## src/rtl/ptw_if.sv

```systemverilog
// Sv39 page-table-walker bus: request/response, PTE memory port, satp/flush, and FSM debug state.
// valid/ready: a request transfers on a rising edge with req_valid & req_ready; resp_valid is a one-cycle pulse; mreq_valid holds with a stable address until mresp_valid is seen.
interface ptw_if;
  logic [63:0] satp;
  logic        req_valid;
  logic [63:0] req_vaddr;
  logic        req_ready;
  logic        resp_valid;
  logic [63:0] resp_paddr;
  logic        resp_fault;
  logic        mreq_valid;
  logic [63:0] mreq_addr;
  logic        mresp_valid;
  logic [63:0] mresp_data;
  logic        flush;
  logic [1:0]  dbg_state;

  modport master (
    output satp, req_valid, req_vaddr, mresp_valid, mresp_data, flush,
    input  req_ready, resp_valid, resp_paddr, resp_fault, mreq_valid, mreq_addr, dbg_state
  );

  modport slave (
    input  satp, req_valid, req_vaddr, mresp_valid, mresp_data, flush,
    output req_ready, resp_valid, resp_paddr, resp_fault, mreq_valid, mreq_addr, dbg_state
  );
endinterface

```

## src/rtl/ptw.sv

```systemverilog
// Sv39 hardware page-table walker (3 levels, 4 KiB pages, 8-byte PTEs), one request at a time.
// Define PTW_TLB_EN to add a single-entry translation cache cleared by flush or reset.
module ptw (
  input  logic clk,
  input  logic reset,
  ptw_if.slave bus
);
  localparam logic [1:0] IDLE      = 2'd0;
  localparam logic [1:0] WALK      = 2'd1;
  localparam logic [1:0] RESP      = 2'd2;
  localparam logic [3:0] MODE_SV39 = 4'd8;

  logic [1:0]  state;
  logic [1:0]  level;
  logic [43:0] base;
  logic [38:0] va;
  logic [63:0] paddr_q;
  logic        fault_q;

  // Leaf translation: low 9*lvl PPN bits come from the virtual address.
  function automatic logic [55:0] leaf_pa(input logic [43:0] ppn, input logic [1:0] lvl,
                                          input logic [29:0] v);
    case (lvl)
      2'd2:    leaf_pa = {ppn[43:18], v[29:0]};
      2'd1:    leaf_pa = {ppn[43:9], v[20:0]};
      default: leaf_pa = {ppn, v[11:0]};
    endcase
  endfunction

  logic req_sv39;
  logic req_canon;
  assign req_sv39  = (bus.satp[63:60] == MODE_SV39);
  assign req_canon = (bus.req_vaddr[63:39] == {25{bus.req_vaddr[38]}});

  logic [63:0] pte;
  logic [43:0] pte_ppn;
  logic        pte_leaf;
  logic        pte_fault;
  assign pte     = bus.mresp_data;
  assign pte_ppn = pte[53:10];

  always_comb begin
    pte_leaf  = pte[1] | pte[3];
    pte_fault = 1'b0;
    if (!pte[0] || (!pte[1] && pte[2])) begin
      pte_fault = 1'b1;
    end else if (pte_leaf) begin
      if (level == 2'd2 && pte_ppn[17:0] != 18'd0) pte_fault = 1'b1;
      if (level == 2'd1 && pte_ppn[8:0] != 9'd0)   pte_fault = 1'b1;
    end else if (level == 2'd0) begin
      pte_fault = 1'b1;
    end
  end

  logic [8:0] vpn_sel;
  always_comb begin
    case (level)
      2'd2:    vpn_sel = va[38:30];
      2'd1:    vpn_sel = va[29:21];
      default: vpn_sel = va[20:12];
    endcase
  end

  logic        tlb_hit;
  logic [55:0] hit_pa;
  logic        unused_bits;

`ifdef PTW_TLB_EN
  logic        tlb_valid;
  logic [15:0] tlb_asid;
  logic [26:0] tlb_vpn;
  logic [1:0]  tlb_level;
  logic [43:0] tlb_ppn;
  logic [15:0] asid_q;
  logic [26:0] req_vpn;
  logic        vpn_match;

  assign req_vpn = bus.req_vaddr[38:12];

  always_comb begin
    case (tlb_level)
      2'd2:    vpn_match = (tlb_vpn[26:18] == req_vpn[26:18]);
      2'd1:    vpn_match = (tlb_vpn[26:9] == req_vpn[26:9]);
      default: vpn_match = (tlb_vpn == req_vpn);
    endcase
    tlb_hit = tlb_valid && req_sv39 && req_canon && (tlb_asid == bus.satp[59:44]) && vpn_match;
  end

  assign hit_pa      = leaf_pa(tlb_ppn, tlb_level, bus.req_vaddr[29:0]);
  assign unused_bits = ^{pte[63:54], pte[9:4]};

  always_ff @(posedge clk) begin
    if (reset) begin
      asid_q <= 16'd0;
    end else if (state == IDLE && bus.req_valid) begin
      asid_q <= bus.satp[59:44];
    end
  end

  // Flush wins over a fill landing in the same cycle.
  always_ff @(posedge clk) begin
    if (reset || bus.flush) begin
      tlb_valid <= 1'b0;
      if (reset) begin
        tlb_asid  <= 16'd0;
        tlb_vpn   <= 27'd0;
        tlb_level <= 2'd0;
        tlb_ppn   <= 44'd0;
      end
    end else if (state == WALK && bus.mresp_valid && pte_leaf && !pte_fault) begin
      tlb_valid <= 1'b1;
      tlb_asid  <= asid_q;
      tlb_vpn   <= va[38:12];
      tlb_level <= level;
      tlb_ppn   <= pte_ppn;
    end
  end
`else
  assign tlb_hit     = 1'b0;
  assign hit_pa      = 56'd0;
  assign unused_bits = ^{pte[63:54], pte[9:4], bus.satp[59:44], bus.flush};
`endif

  always_ff @(posedge clk) begin
    if (reset) begin
      state   <= IDLE;
      level   <= 2'd2;
      base    <= 44'd0;
      va      <= 39'd0;
      paddr_q <= 64'd0;
      fault_q <= 1'b0;
    end else begin
      case (state)
        IDLE: begin
          if (bus.req_valid) begin
            va <= bus.req_vaddr[38:0];
            if (!req_sv39) begin
              paddr_q <= {8'd0, bus.req_vaddr[55:0]};
              fault_q <= 1'b0;
              state   <= RESP;
            end else if (!req_canon) begin
              paddr_q <= 64'd0;
              fault_q <= 1'b1;
              state   <= RESP;
            end else if (tlb_hit) begin
              paddr_q <= {8'd0, hit_pa};
              fault_q <= 1'b0;
              state   <= RESP;
            end else begin
              level <= 2'd2;
              base  <= bus.satp[43:0];
              state <= WALK;
            end
          end
        end
        WALK: begin
          if (bus.mresp_valid) begin
            if (pte_fault) begin
              paddr_q <= 64'd0;
              fault_q <= 1'b1;
              state   <= RESP;
            end else if (pte_leaf) begin
              paddr_q <= {8'd0, leaf_pa(pte_ppn, level, va[29:0])};
              fault_q <= 1'b0;
              state   <= RESP;
            end else begin
              base  <= pte_ppn;
              level <= level - 2'd1;
            end
          end
        end
        RESP: begin
          level <= 2'd2;
          state <= IDLE;
        end
        default: state <= IDLE;
      endcase
    end
  end

  assign bus.req_ready  = (state == IDLE);
  assign bus.resp_valid = (state == RESP);
  assign bus.resp_paddr = paddr_q;
  assign bus.resp_fault = fault_q;
  assign bus.mreq_valid = (state == WALK);
  assign bus.mreq_addr  = (state == WALK) ? {8'd0, base, vpn_sel, 3'b000} : 64'd0;
  assign bus.dbg_state  = state;
endmodule
```

## src/flat_wrapper.sv

```systemverilog
// flat-port wrapper written by rule: the top's interface ports become plain ports
module ptw_flat 
  (clk, reset, bus_satp, bus_req_valid, bus_req_vaddr, bus_mresp_valid, bus_mresp_data, bus_flush, bus_req_ready, bus_resp_valid, bus_resp_paddr, bus_resp_fault, bus_mreq_valid, bus_mreq_addr, bus_dbg_state);
  ptw_if bus_i ();
  input  logic clk;
  input  logic reset;
  input wire logic [$bits(bus_i.satp)-1:0] bus_satp;
  input wire logic [$bits(bus_i.req_valid)-1:0] bus_req_valid;
  input wire logic [$bits(bus_i.req_vaddr)-1:0] bus_req_vaddr;
  input wire logic [$bits(bus_i.mresp_valid)-1:0] bus_mresp_valid;
  input wire logic [$bits(bus_i.mresp_data)-1:0] bus_mresp_data;
  input wire logic [$bits(bus_i.flush)-1:0] bus_flush;
  output wire logic [$bits(bus_i.req_ready)-1:0] bus_req_ready;
  output wire logic [$bits(bus_i.resp_valid)-1:0] bus_resp_valid;
  output wire logic [$bits(bus_i.resp_paddr)-1:0] bus_resp_paddr;
  output wire logic [$bits(bus_i.resp_fault)-1:0] bus_resp_fault;
  output wire logic [$bits(bus_i.mreq_valid)-1:0] bus_mreq_valid;
  output wire logic [$bits(bus_i.mreq_addr)-1:0] bus_mreq_addr;
  output wire logic [$bits(bus_i.dbg_state)-1:0] bus_dbg_state;
  assign bus_i.satp = bus_satp;
  assign bus_i.req_valid = bus_req_valid;
  assign bus_i.req_vaddr = bus_req_vaddr;
  assign bus_i.mresp_valid = bus_mresp_valid;
  assign bus_i.mresp_data = bus_mresp_data;
  assign bus_i.flush = bus_flush;
  assign bus_req_ready = bus_i.req_ready;
  assign bus_resp_valid = bus_i.resp_valid;
  assign bus_resp_paddr = bus_i.resp_paddr;
  assign bus_resp_fault = bus_i.resp_fault;
  assign bus_mreq_valid = bus_i.mreq_valid;
  assign bus_mreq_addr = bus_i.mreq_addr;
  assign bus_dbg_state = bus_i.dbg_state;
  ptw u_core (.clk(clk), .reset(reset), .bus(bus_i));
endmodule
```

## config.mk

```make
export PLATFORM = ihp-sg13g2
export DESIGN_NAME = ptw_flat
export DESIGN_NICKNAME = d
export VERILOG_FILES = /design/src/rtl/ptw_if.sv /design/src/rtl/ptw.sv /design/src/flat_wrapper.sv
export SDC_FILE = /design/constraint.sdc
export NUM_CORES = 1
export LEC_CHECK = 0
export BUFFER_PORTS_ARGS = -buffer_cell sg13g2_buf_2
export CAP_MARGIN = 25
export CORE_MARGIN = 22
export CORE_UTILIZATION = 47
export CTS_BUF_LIST = sg13g2_buf_4 sg13g2_buf_8 sg13g2_buf_16
export DETAILED_ROUTE_END_ITERATION = 10
export PLACE_DENSITY = 0.81
export SLEW_MARGIN = 25
export SYNTH_ARGS = -nofsm -noshare
export SYNTH_HDL_FRONTEND = slang
export SYNTH_SLANG_ARGS = --single-unit
```

## constraint.sdc

```tcl
create_clock -name clk -period 2.45 [get_ports clk]
set_input_delay 0.49 -clock clk [delete_from_list [all_inputs] [get_ports clk]]
set_output_delay 0.49 -clock clk [all_outputs]
set_load 0.03 [all_outputs]
```

# Yosys cells after proc, flatten, opt, wreduce, memory -nomap -nowiden
# Cells that the tools add are included.
totals:
  register_bits: 152
  out_inout_bits: 134
  wordCells: 82
op_classes:
  n_addsub: 1
  n_eq_ne: 14
  n_mux: 43
  bitwise: 1
  n_reduce_logical: 17
ops:
  columns: ["operator", "count"]
  rows:
  - ["64-bit two-way mux", 6]
  - ["44-bit two-way mux", 6]
  - ["64-bit one-hot mux with 2 select lines", 1]
  - ["44-bit one-hot mux with 2 select lines", 1]
  - ["30-bit one-hot mux with 2 select lines", 1]
  - ["56-bit two-way mux", 1]
  - ["25-bit equality test", 1]
  - ["2-bit two-way mux", 12]
  - ["9-bit one-hot mux with 2 select lines", 1]
  - ["18-bit nonzero test", 1]
  - ["7-bit AND reduction", 2]
  - ["1-bit two-way mux", 11]
  - ["9-bit nonzero test", 1]
  - ["2-bit inequality test, second input constant", 4]
  - ["2-bit one-hot mux with 3 select lines", 1]
  - ["5-bit AND reduction", 1]
  - ["2-bit by 1-bit equality test with 1-bit output, second input constant", 2]
  - ["2-bit equality test, second input constant", 2]
  - ["4-bit equality test, second input constant", 1]
  - ["2-bit logical NOT", 2]
  - ["2-bit by 1-bit inequality test with 1-bit output, second input constant", 2]
  - ["2-bit one-hot mux with 2 select lines", 1]
  - ["1-bit logical AND", 3]
  - ["3-bit by 1-bit inequality test with 1-bit output, second input constant", 1]
  - ["other kinds (10)", 11]

# Logic depth before layout (Yosys ltp)
# Gate-level depths: netlist of the first run.
logic_depth:
  depth_word: 9
  depth_mapped: 10
  depth_no_buf: 7

# Worst setup path after synthesis of the first run
# No wires, ideal clock.
synth_timing:
  kind: "reg2out"
  start: "register u_core.state[0] (netlist: u_core.bus.dbg_state[0])"
  end: "output bus_mreq_addr[45]"
  t_arrival_ps: 1271
  required_time_ps: 1960
  setup_slack_ps: 689
  stages_incl_launch_ff: 10
  path_buffers: 6
  cell_sequence: "dfrbpq_1 > buf_8 > nand2b_1 > buf_2 > inv_2 > buf_2 > buf_2 > buf_2 > buf_2 > and2_1"
synth_via:
  elab_chain_cells: 2
synth_lines:
  columns: ["item", "line_no", "text"]
  rows:
  - ["from (decl)", "ptw.sv:13", "logic [1:0] state;"]
  - ["from (signal assigned)", "ptw.sv:126", "state <= IDLE;"]
  - ["from (signal assigned)", "ptw.sv:140", "state <= RESP;"]
  - ["from (signal assigned)", "ptw.sv:144", "state <= RESP;"]
  - ["2-bit by 1-bit equality test with 1-bit output", null, null]
  - ["named net bus_mreq_valid", "flat_wrapper.sv:17", "output wire logic [$bits(bus_i.mreq_valid)-1:0] bus_mreq_valid;"]
  - ["56-bit two-way mux", "ptw.sv:186", "assign bus.mreq_addr = (state == WALK) ? {8'd0, base, vpn_sel, 3'b000} : 64'd0;"]
  - ["to (decl)", "flat_wrapper.sv:18", "output wire logic [$bits(bus_i.mreq_addr)-1:0] bus_mreq_addr;"]
# The timed path passes the listed nets, and every way through them passes these cells.

# Worst setup path after layout of the first run
layout_timing:
  start: "register u_core.level[0]"
  end: "output bus_mreq_addr[11]"
layout_via:
  elab_chain_cells: 3
layout_lines:
  columns: ["item", "line_no", "text"]
  rows:
  - ["from (decl)", "ptw.sv:14", "logic [1:0] level;"]
  - ["from (signal assigned)", "ptw.sv:168", "level <= level - 2'd1;"]
  - ["2-bit by 1-bit equality test with 1-bit output / 2-bit equality test (equally long branches)", "ptw.sv:57", "case (level)"]
  - ["9-bit one-hot mux with 2 select lines (*)", "ptw.sv:57", null]
  - ["56-bit two-way mux (*)", "ptw.sv:186", null]
# Mark *: on every way between the ends. The rest lies on a longest branch, timed or not.

==> results of run 1 <==
## routing by layer
| metal | up-vias | routed length, um | track usage |
|---|---|---|---|
| Metal5 | - | 33 | 0 |
| Metal4 | 6 | 2600 | 0.00723 |
| Metal3 | 361 | 22400 | 0.184 |
| Metal2 | 4455 | 24300 | 0.277 |
| Metal1 | 5054 | - | - |
## registers in the layout (all words and copies together) (netlist names)
| signal | cells |
|---|---|
| u_core.bus.resp_fault | 1 |
| u_core.va | 39 |
| u_core.level | 2 |
| u_core.bus.dbg_state | 2 |
| u_core.base | 44 |
| u_core.bus.resp_paddr | 56 |
## power by group
group / switching [mW] / internal (mW)
sequential: 0.0439 / 3.31
clock: 0.901 / 1.96
combinational: 0.366 / 0.221
## logic make-up (layout without fill, tap and decap cells)
logic type | Yosys count | count (layout)
buffers and inverters | 158 | 518
XOR/XNOR | 1 | 1
AND/OR/NAND/NOR | 597 | 597
AO/OA/AOI/OAI | 232 | 232
other | 2 | 163
flip-flops | 144 | 144
multiplexers | 65 | 65
## through the flow
| stage | utilization | power, mW | instance area [um^2] |
|---|---|---|---|
| detailed placement | 0.571 | 3.95 | 20700 |
| global route | 0.615 | 6.99 | 22300 |
| finish | 0.615 | 6.79 | 22300 |
| CTS | 0.615 | 6.79 | 22300 |
| global placement | 0.571 | 3.93 | 20700 |
| floorplan | - | 3.71 | 18600 |
## path summary, 6_finish.rpt
path / from / end / slack (ns) / cells after the start
worst max-delay path: u_core.level[0] / bus_mreq_addr[11] / 0.22 / 9
worst min register to register: u_core.bus.resp_paddr[26] / u_core.bus.resp_paddr[26] / 0.28 / 2
worst max register to register: u_core.level[1] / u_core.base[36] / 0.52 / 9
worst min-delay path: u_core.bus.resp_paddr[26] / u_core.bus.resp_paddr[26] / 0.28 / 2
## layout make-up
class                   instances  area (um^2)  area share
clock buffers                  49         1500      0.0674
clock inverters                16         87.1     0.00390
inverters                      17          107     0.00480
multi-input cells             895         8680       0.389
flip-flops and latches        144         7050       0.316
tie cells                     163         1180      0.0530
repair buffers                436         3710       0.166
## cell usage in the layout, fill, tap and decap left out, drive strengths merged, types with 2 or more instances in the layout
master / n
a21o: 2
a21oi: 157
a221oi: 15
a22oi: 2
and2: 60
and3: 24
and4: 48
buf: 485
dfrbpq: 144
inv: 33
mux2: 65
nand2: 248
nand2b: 22
nand3: 9
nand4: 18
nor2: 57
nor2b: 48
nor3: 50
nor4: 6
o21ai: 56
or2: 4
or4: 2
tiehi: 144
tielo: 19
## worst min-delay path: stages (launching register included)
cell and delay (ns):
dfrbpq_1 0.17, a21oi_1 0.04, nor3_1 0.04
==> impl_metrics.py, run 1 <==
metrics = {
    "status": {
        "outcome": "complete, but fails checks",
        "violations": "fanout limit",
    },
    "logic_synthesis": {
        "ys_types": 38,
        "synth.top_cell.area_share": 0.405,
        "yosysSeqAreaShare": 0.405,
        "synth_comb_area_leader": "simple AND/OR/NAND/NOR gates",
        "yosysMostFrequentCell": "nand2_1",
        "synth-xor-area-share": 0.000833,
        "ys_ff_latch": 144,
        "muxShareOfSynthArea": 0.0677,
        "synthTopCellsByArea": "dfrbpq_1 40%, nand2_1 10%, a21oi_1 8.1%",
        "ys_warn_count": 1,
        "syn_area_um2": 17400,
        "synth-simple-area-share": 0.303,
        "synthCells": 1199,
        "synth_compound_area_frac": 0.127,
        "synth-main-ff-cell": "dfrbpq_1",
        "synth.avg_cell_area_um2": 14.5,
        "yosysTopAreaCell": "dfrbpq_1",
        "ys_top_cells_by_count": "248 x nand2_1, 156 x a21oi_1, 144 x dfrbpq_1",
    },
    "detailed_routing": {
        "viasPerCell": 5.74,
        "vias": 9876,
        "drtAntennaViolNets": 0,
        "finalWirelength_um": 49300,
        "firstDrtPassIters": 5,
        "drc_errors": 0,
        "wl_per_cell_um": 28.7,
        "drt_iter0_drc": 693,
    },
    "clock_network": {
        "cts_sinks": 144,
        "cts_resized": 0,
        "post-cts-setup-buffer-count": 0,
        "numCtsBuffers": 49,
        "path_clk_slew_ns": 0.03,
        "ctsHoldBuffers": 0,
        "cts_tree": "done",
        "worstSkewPairLatency_ns": 0.39,
        "htreeDepth": 5,
        "clock_path_buffers": 3,
        "cts-root-buf": "buf_8",
    },
    "critical_path": {
        "cp.required_ns": 1.96,
        "path_class": "flip-flop to primary output",
        "crit_family": "buffers and inverters",
        "start_kind": "flip-flop",
        "critPathSlowestCell": "dfrbpq_1",
        "path_cells": "buf_1 > buf_1 > buf_1 > buf_2 > nand2_1 > a21oi_1 > a21oi_1 > nor2_1 > buf_2",
        "critical-path-max-stage-delay_ns": 0.18,
        "crit_buf_inv": 5,
        "cp_common_cell": "buf_1",
        "critPathMaxFanout": 8,
        "cp.arrival_ns": 1.74,
        "cp-end-kind": "primary output",
    },
    "layout": {
        "diodes": 0,
        "drive_gt1_frac": 0.200,
        "stdcell_count": 1720,
        "area_growth_syn_to_layout_pct": 28.1,
        "final.fill_count": 1974,
        "fin_nets": 1903,
    },
    "timing": {
        "drv_fanout": 1,
        "worst_pin_slew_ns": 0.336,
        "setup_viol_count_final": 0,
        "finClkSkew_ns": 0.0245,
        "fin_crit_sh": 0.911,
        "hold_violations": 0,
        "max_slew_margin": 0.866,
        "fin_ws_ns": 0.218,
        "rsz0062_at_grt": "no",
        "clock.fmax_ghz": 0.448,
        "timing.hold.ws_ns": 0.284,
        "finalCriticalPeriod_ns": 2.23,
        "tns_ns": 0,
        "maxSlewViolCount": 0,
    },
    "placement": {
        "dp_hpwl_um": 40600,
        "pre_cts_ws_ns": 0.327,
        "gp_congestion": 0.591,
        "place.port_buffers": 278,
        "dp.cells": 1655,
    },
    "run": {
        "maxCapViolations": 0,
    },
    "grt": {
        "grt_pass1_wl_um": 71700,
        "first_global_vias": 9977,
        "antenna_found_initial": 0,
        "grt_start_max_net_pins": 17,
        "grt_use_total": 0.114,
        "grt-ovfl-total": 0,
    },
    "floorplan": {
        "pin_count": 331,
        "rows": 50,
        "die_area_um2": 56000,
        "die_height_um": 237,
        "design.core.area_um2": 36300,
        "start_util": 0.480,
        "die_x_um": 237,
        "taps": 0,
    },
    "power_and_ir_drop": {
        "powerDensity_nw_per_um2": 304,
        "p_leak_nw": 996,
        "ir_drop_mv": 5.21,
    },
    "min_path": {
        "hold_path_class": "flip-flop to flip-flop",
    },
}
No activity file was read; power rests on OpenSTA's default activity.
==> run 2: changes to the inputs <==
--- a/config.mk
+++ b/config.mk
@@ -8,10 +8,10 @@
 export BUFFER_PORTS_ARGS = -buffer_cell sg13g2_buf_2
 export CAP_MARGIN = 25
 export CORE_MARGIN = 22
-export CORE_UTILIZATION = 47
+export CORE_UTILIZATION = 25
 export CTS_BUF_LIST = sg13g2_buf_4 sg13g2_buf_8 sg13g2_buf_16
 export DETAILED_ROUTE_END_ITERATION = 10
-export PLACE_DENSITY = 0.81
+export PLACE_DENSITY = 0.51
 export SLEW_MARGIN = 25
 export SYNTH_ARGS = -nofsm -noshare
 export SYNTH_HDL_FRONTEND = slang
==> run 2 against run 1 <==
Net effect: the run still ends with fanout limit unresolved; cell area grew 0.95%; worst hold slack lost 0.0031 ns; via count shrank 2.9%; highest routed layer is now Metal4; sequential cell count is the same; maximum frequency shrank 1.7%; clock-buffer cell count is the same; combinational power grew 3%; register-to-register slack gained 0.07 ns; worst setup slack lost 0.040 ns; sequential share of layout area shrank 0.30 points; routed wire length grew 15%; power grew 0.66%.
==> impl_metrics.py, run 2 (synthesis gave the netlist of run 1 again) <==
metrics = {
    "detailed_routing": {
        "drtAntennaViolNets": 0,
        "vias": 9585,
        "finalWirelength_um": 56700,
        "viasPerCell": 5.51,
        "wl_per_cell_um": 32.6,
        "firstDrtPassIters": 4,
        "drc_errors": 0,
        "drt_iter0_drc": 420,
    },
    "clock_network": {
        "clock_path_buffers": 3,
        "htreeDepth": 5,
        "cts-root-buf": "buf_8",
        "ctsHoldBuffers": 0,
        "numCtsBuffers": 49,
        "cts_tree": "done",
        "worstSkewPairLatency_ns": 0.38,
        "cts_sinks": 144,
        "path_clk_slew_ns": 0.03,
    },
    "grt": {
        "grt_use_total": 0.0771,
        "grt_start_max_net_pins": 17,
        "grt_pass1_wl_um": 79900,
        "grt-ovfl-total": 0,
        "first_global_vias": 10400,
        "antenna_found_initial": 0,
    },
    "critical_path": {
        "cp-end-kind": "primary output",
        "reg2reg_slack_ns": 0.59,
        "reg2reg_from": "u_core.bus.dbg_state[0]",
        "critPathMaxFanout": 7,
        "start_kind": "flip-flop",
        "r2r_cells": 9,
        "cp.required_ns": 1.96,
        "path_class": "flip-flop to primary output",
        "cp.arrival_ns": 1.78,
        "r2r-end": "u_core.base[9]",
    },
    "placement": {
        "place.port_buffers": 278,
        "dp.cells": 1674,
        "dp_hpwl_um": 47600,
        "place_area_um2": 20900,
        "gp_congestion": 0.574,
        "pre_cts_ws_ns": 0.200,
    },
    "timing": {
        "clock.fmax_ghz": 0.440,
        "max_slew_margin": 0.816,
        "worst_pin_slew_ns": 0.462,
        "finalCriticalPeriod_ns": 2.27,
        "fin_ws_ns": 0.178,
        "drv_fanout": 1,
        "finClkSkew_ns": 0.00473,
        "hold_violations": 0,
        "setup_viol_count_final": 0,
        "rsz0062_at_grt": "no",
        "fin_crit_sh": 0.927,
        "tns_ns": 0,
        "timing.hold.ws_ns": 0.281,
        "maxSlewViolCount": 0,
    },
    "power_and_ir_drop": {
        "power_mw": 6.84,
        "ir_drop_mv": 5.37,
        "p_leak_nw": 2970,
        "powerDensity_nw_per_um2": 304,
    },
    "status": {
        "violations": "fanout limit",
        "outcome": "complete, but fails checks",
    },
    "floorplan": {
        "pin_count": 331,
        "taps": 0,
        "start_util": 0.254,
        "die_x_um": 308,
        "rows": 69,
        "design.core.area_um2": 68700,
        "die_area_um2": 94900,
        "die_height_um": 308,
    },
    "layout": {
        "drive_gt1_frac": 0.204,
        "stdcell_count": 1739,
        "fin_nets": 1922,
        "multiInputGateArea_um2": 8680,
        "final_common_cell": "buf_2",
        "area_growth_syn_to_layout_pct": 29.3,
        "diodes": 0,
        "final_core_util": 0.328,
        "register_area_um2": 7050,
        "largest_reg_flops": 56,
        "stdcell_area_um2": 22500,
        "layout_common_cells": "288 x buf_2, 248 x nand2_1, 158 x buf_1, 156 x a21oi_1",
        "final.fill_count": 4696,
    },
    "min_path": {
        "holdCritStartpoint": "u_core.bus.resp_paddr[25]",
        "hold_path_depth": 2,
        "hold_path_class": "flip-flop to flip-flop",
        "worstHoldEndpoint": "u_core.bus.resp_paddr[25]",
    },
    "run": {
        "maxCapViolations": 0,
    },
}
run 2: cell type report:
| type | count | share of cell area |
|---|---|---|
| multi-input cells | 895 | 0.385 |
| repair buffers | 455 | 0.174 |
| tie cells | 163 | 0.0525 |
| inverters | 17 | 0.00475 |
| clock buffers | 49 | 0.0667 |
| flip-flops and latches | 144 | 0.313 |
| clock inverters | 16 | 0.00386 |
run 2: timing repair:
action | CTS | global route
setup buffers | 0 | 0
gates resized for setup | 0 | 2
endpoints found under the setup margin | 0 | 8
run 2: worst max path at each step:
stage / end / slack (ns) / from / cells past startpoint
2_1_floorplan: bus_mreq_addr[45] / 0.69 / u_core.bus.dbg_state[0] / 9
3_3_place_gp: u_core.base[29] / 0.23 / bus_req_vaddr[38] / 9
3_5_place_dp: u_core.base[15] / 0.20 / bus_req_vaddr[38] / 9
4_1_cts: bus_mreq_addr[11] / 0.12 / u_core.level[0] / 9
5_1_grt: bus_mreq_addr[11] / 0.03 / u_core.level[0] / 9
6_report: bus_mreq_addr[11] / 0.18 / u_core.level[0] / 9
run 2: worst max-delay path, stage by stage (launching register included):
cell and delay (ns):
dfrbpq_1 0.21, buf_1 0.17, buf_2 0.15, buf_1 0.16, buf_1 0.18, nand2_1 0.09
a21oi_1 0.08, a21oi_1 0.05, nor2_1 0.15, buf_2 0.17
run 2: metal layers:
metal	routed length, um	global-route usage
Metal5	0	0
Metal4	850	0.00123
Metal3	27300	0.135
Metal2	28600	0.177
run 2: where the power goes:
part | internal [mW] | switching (mW)
sequential | 3.31 | 0.0438
combinational | 0.225 | 0.377
clock | 1.96 | 0.929
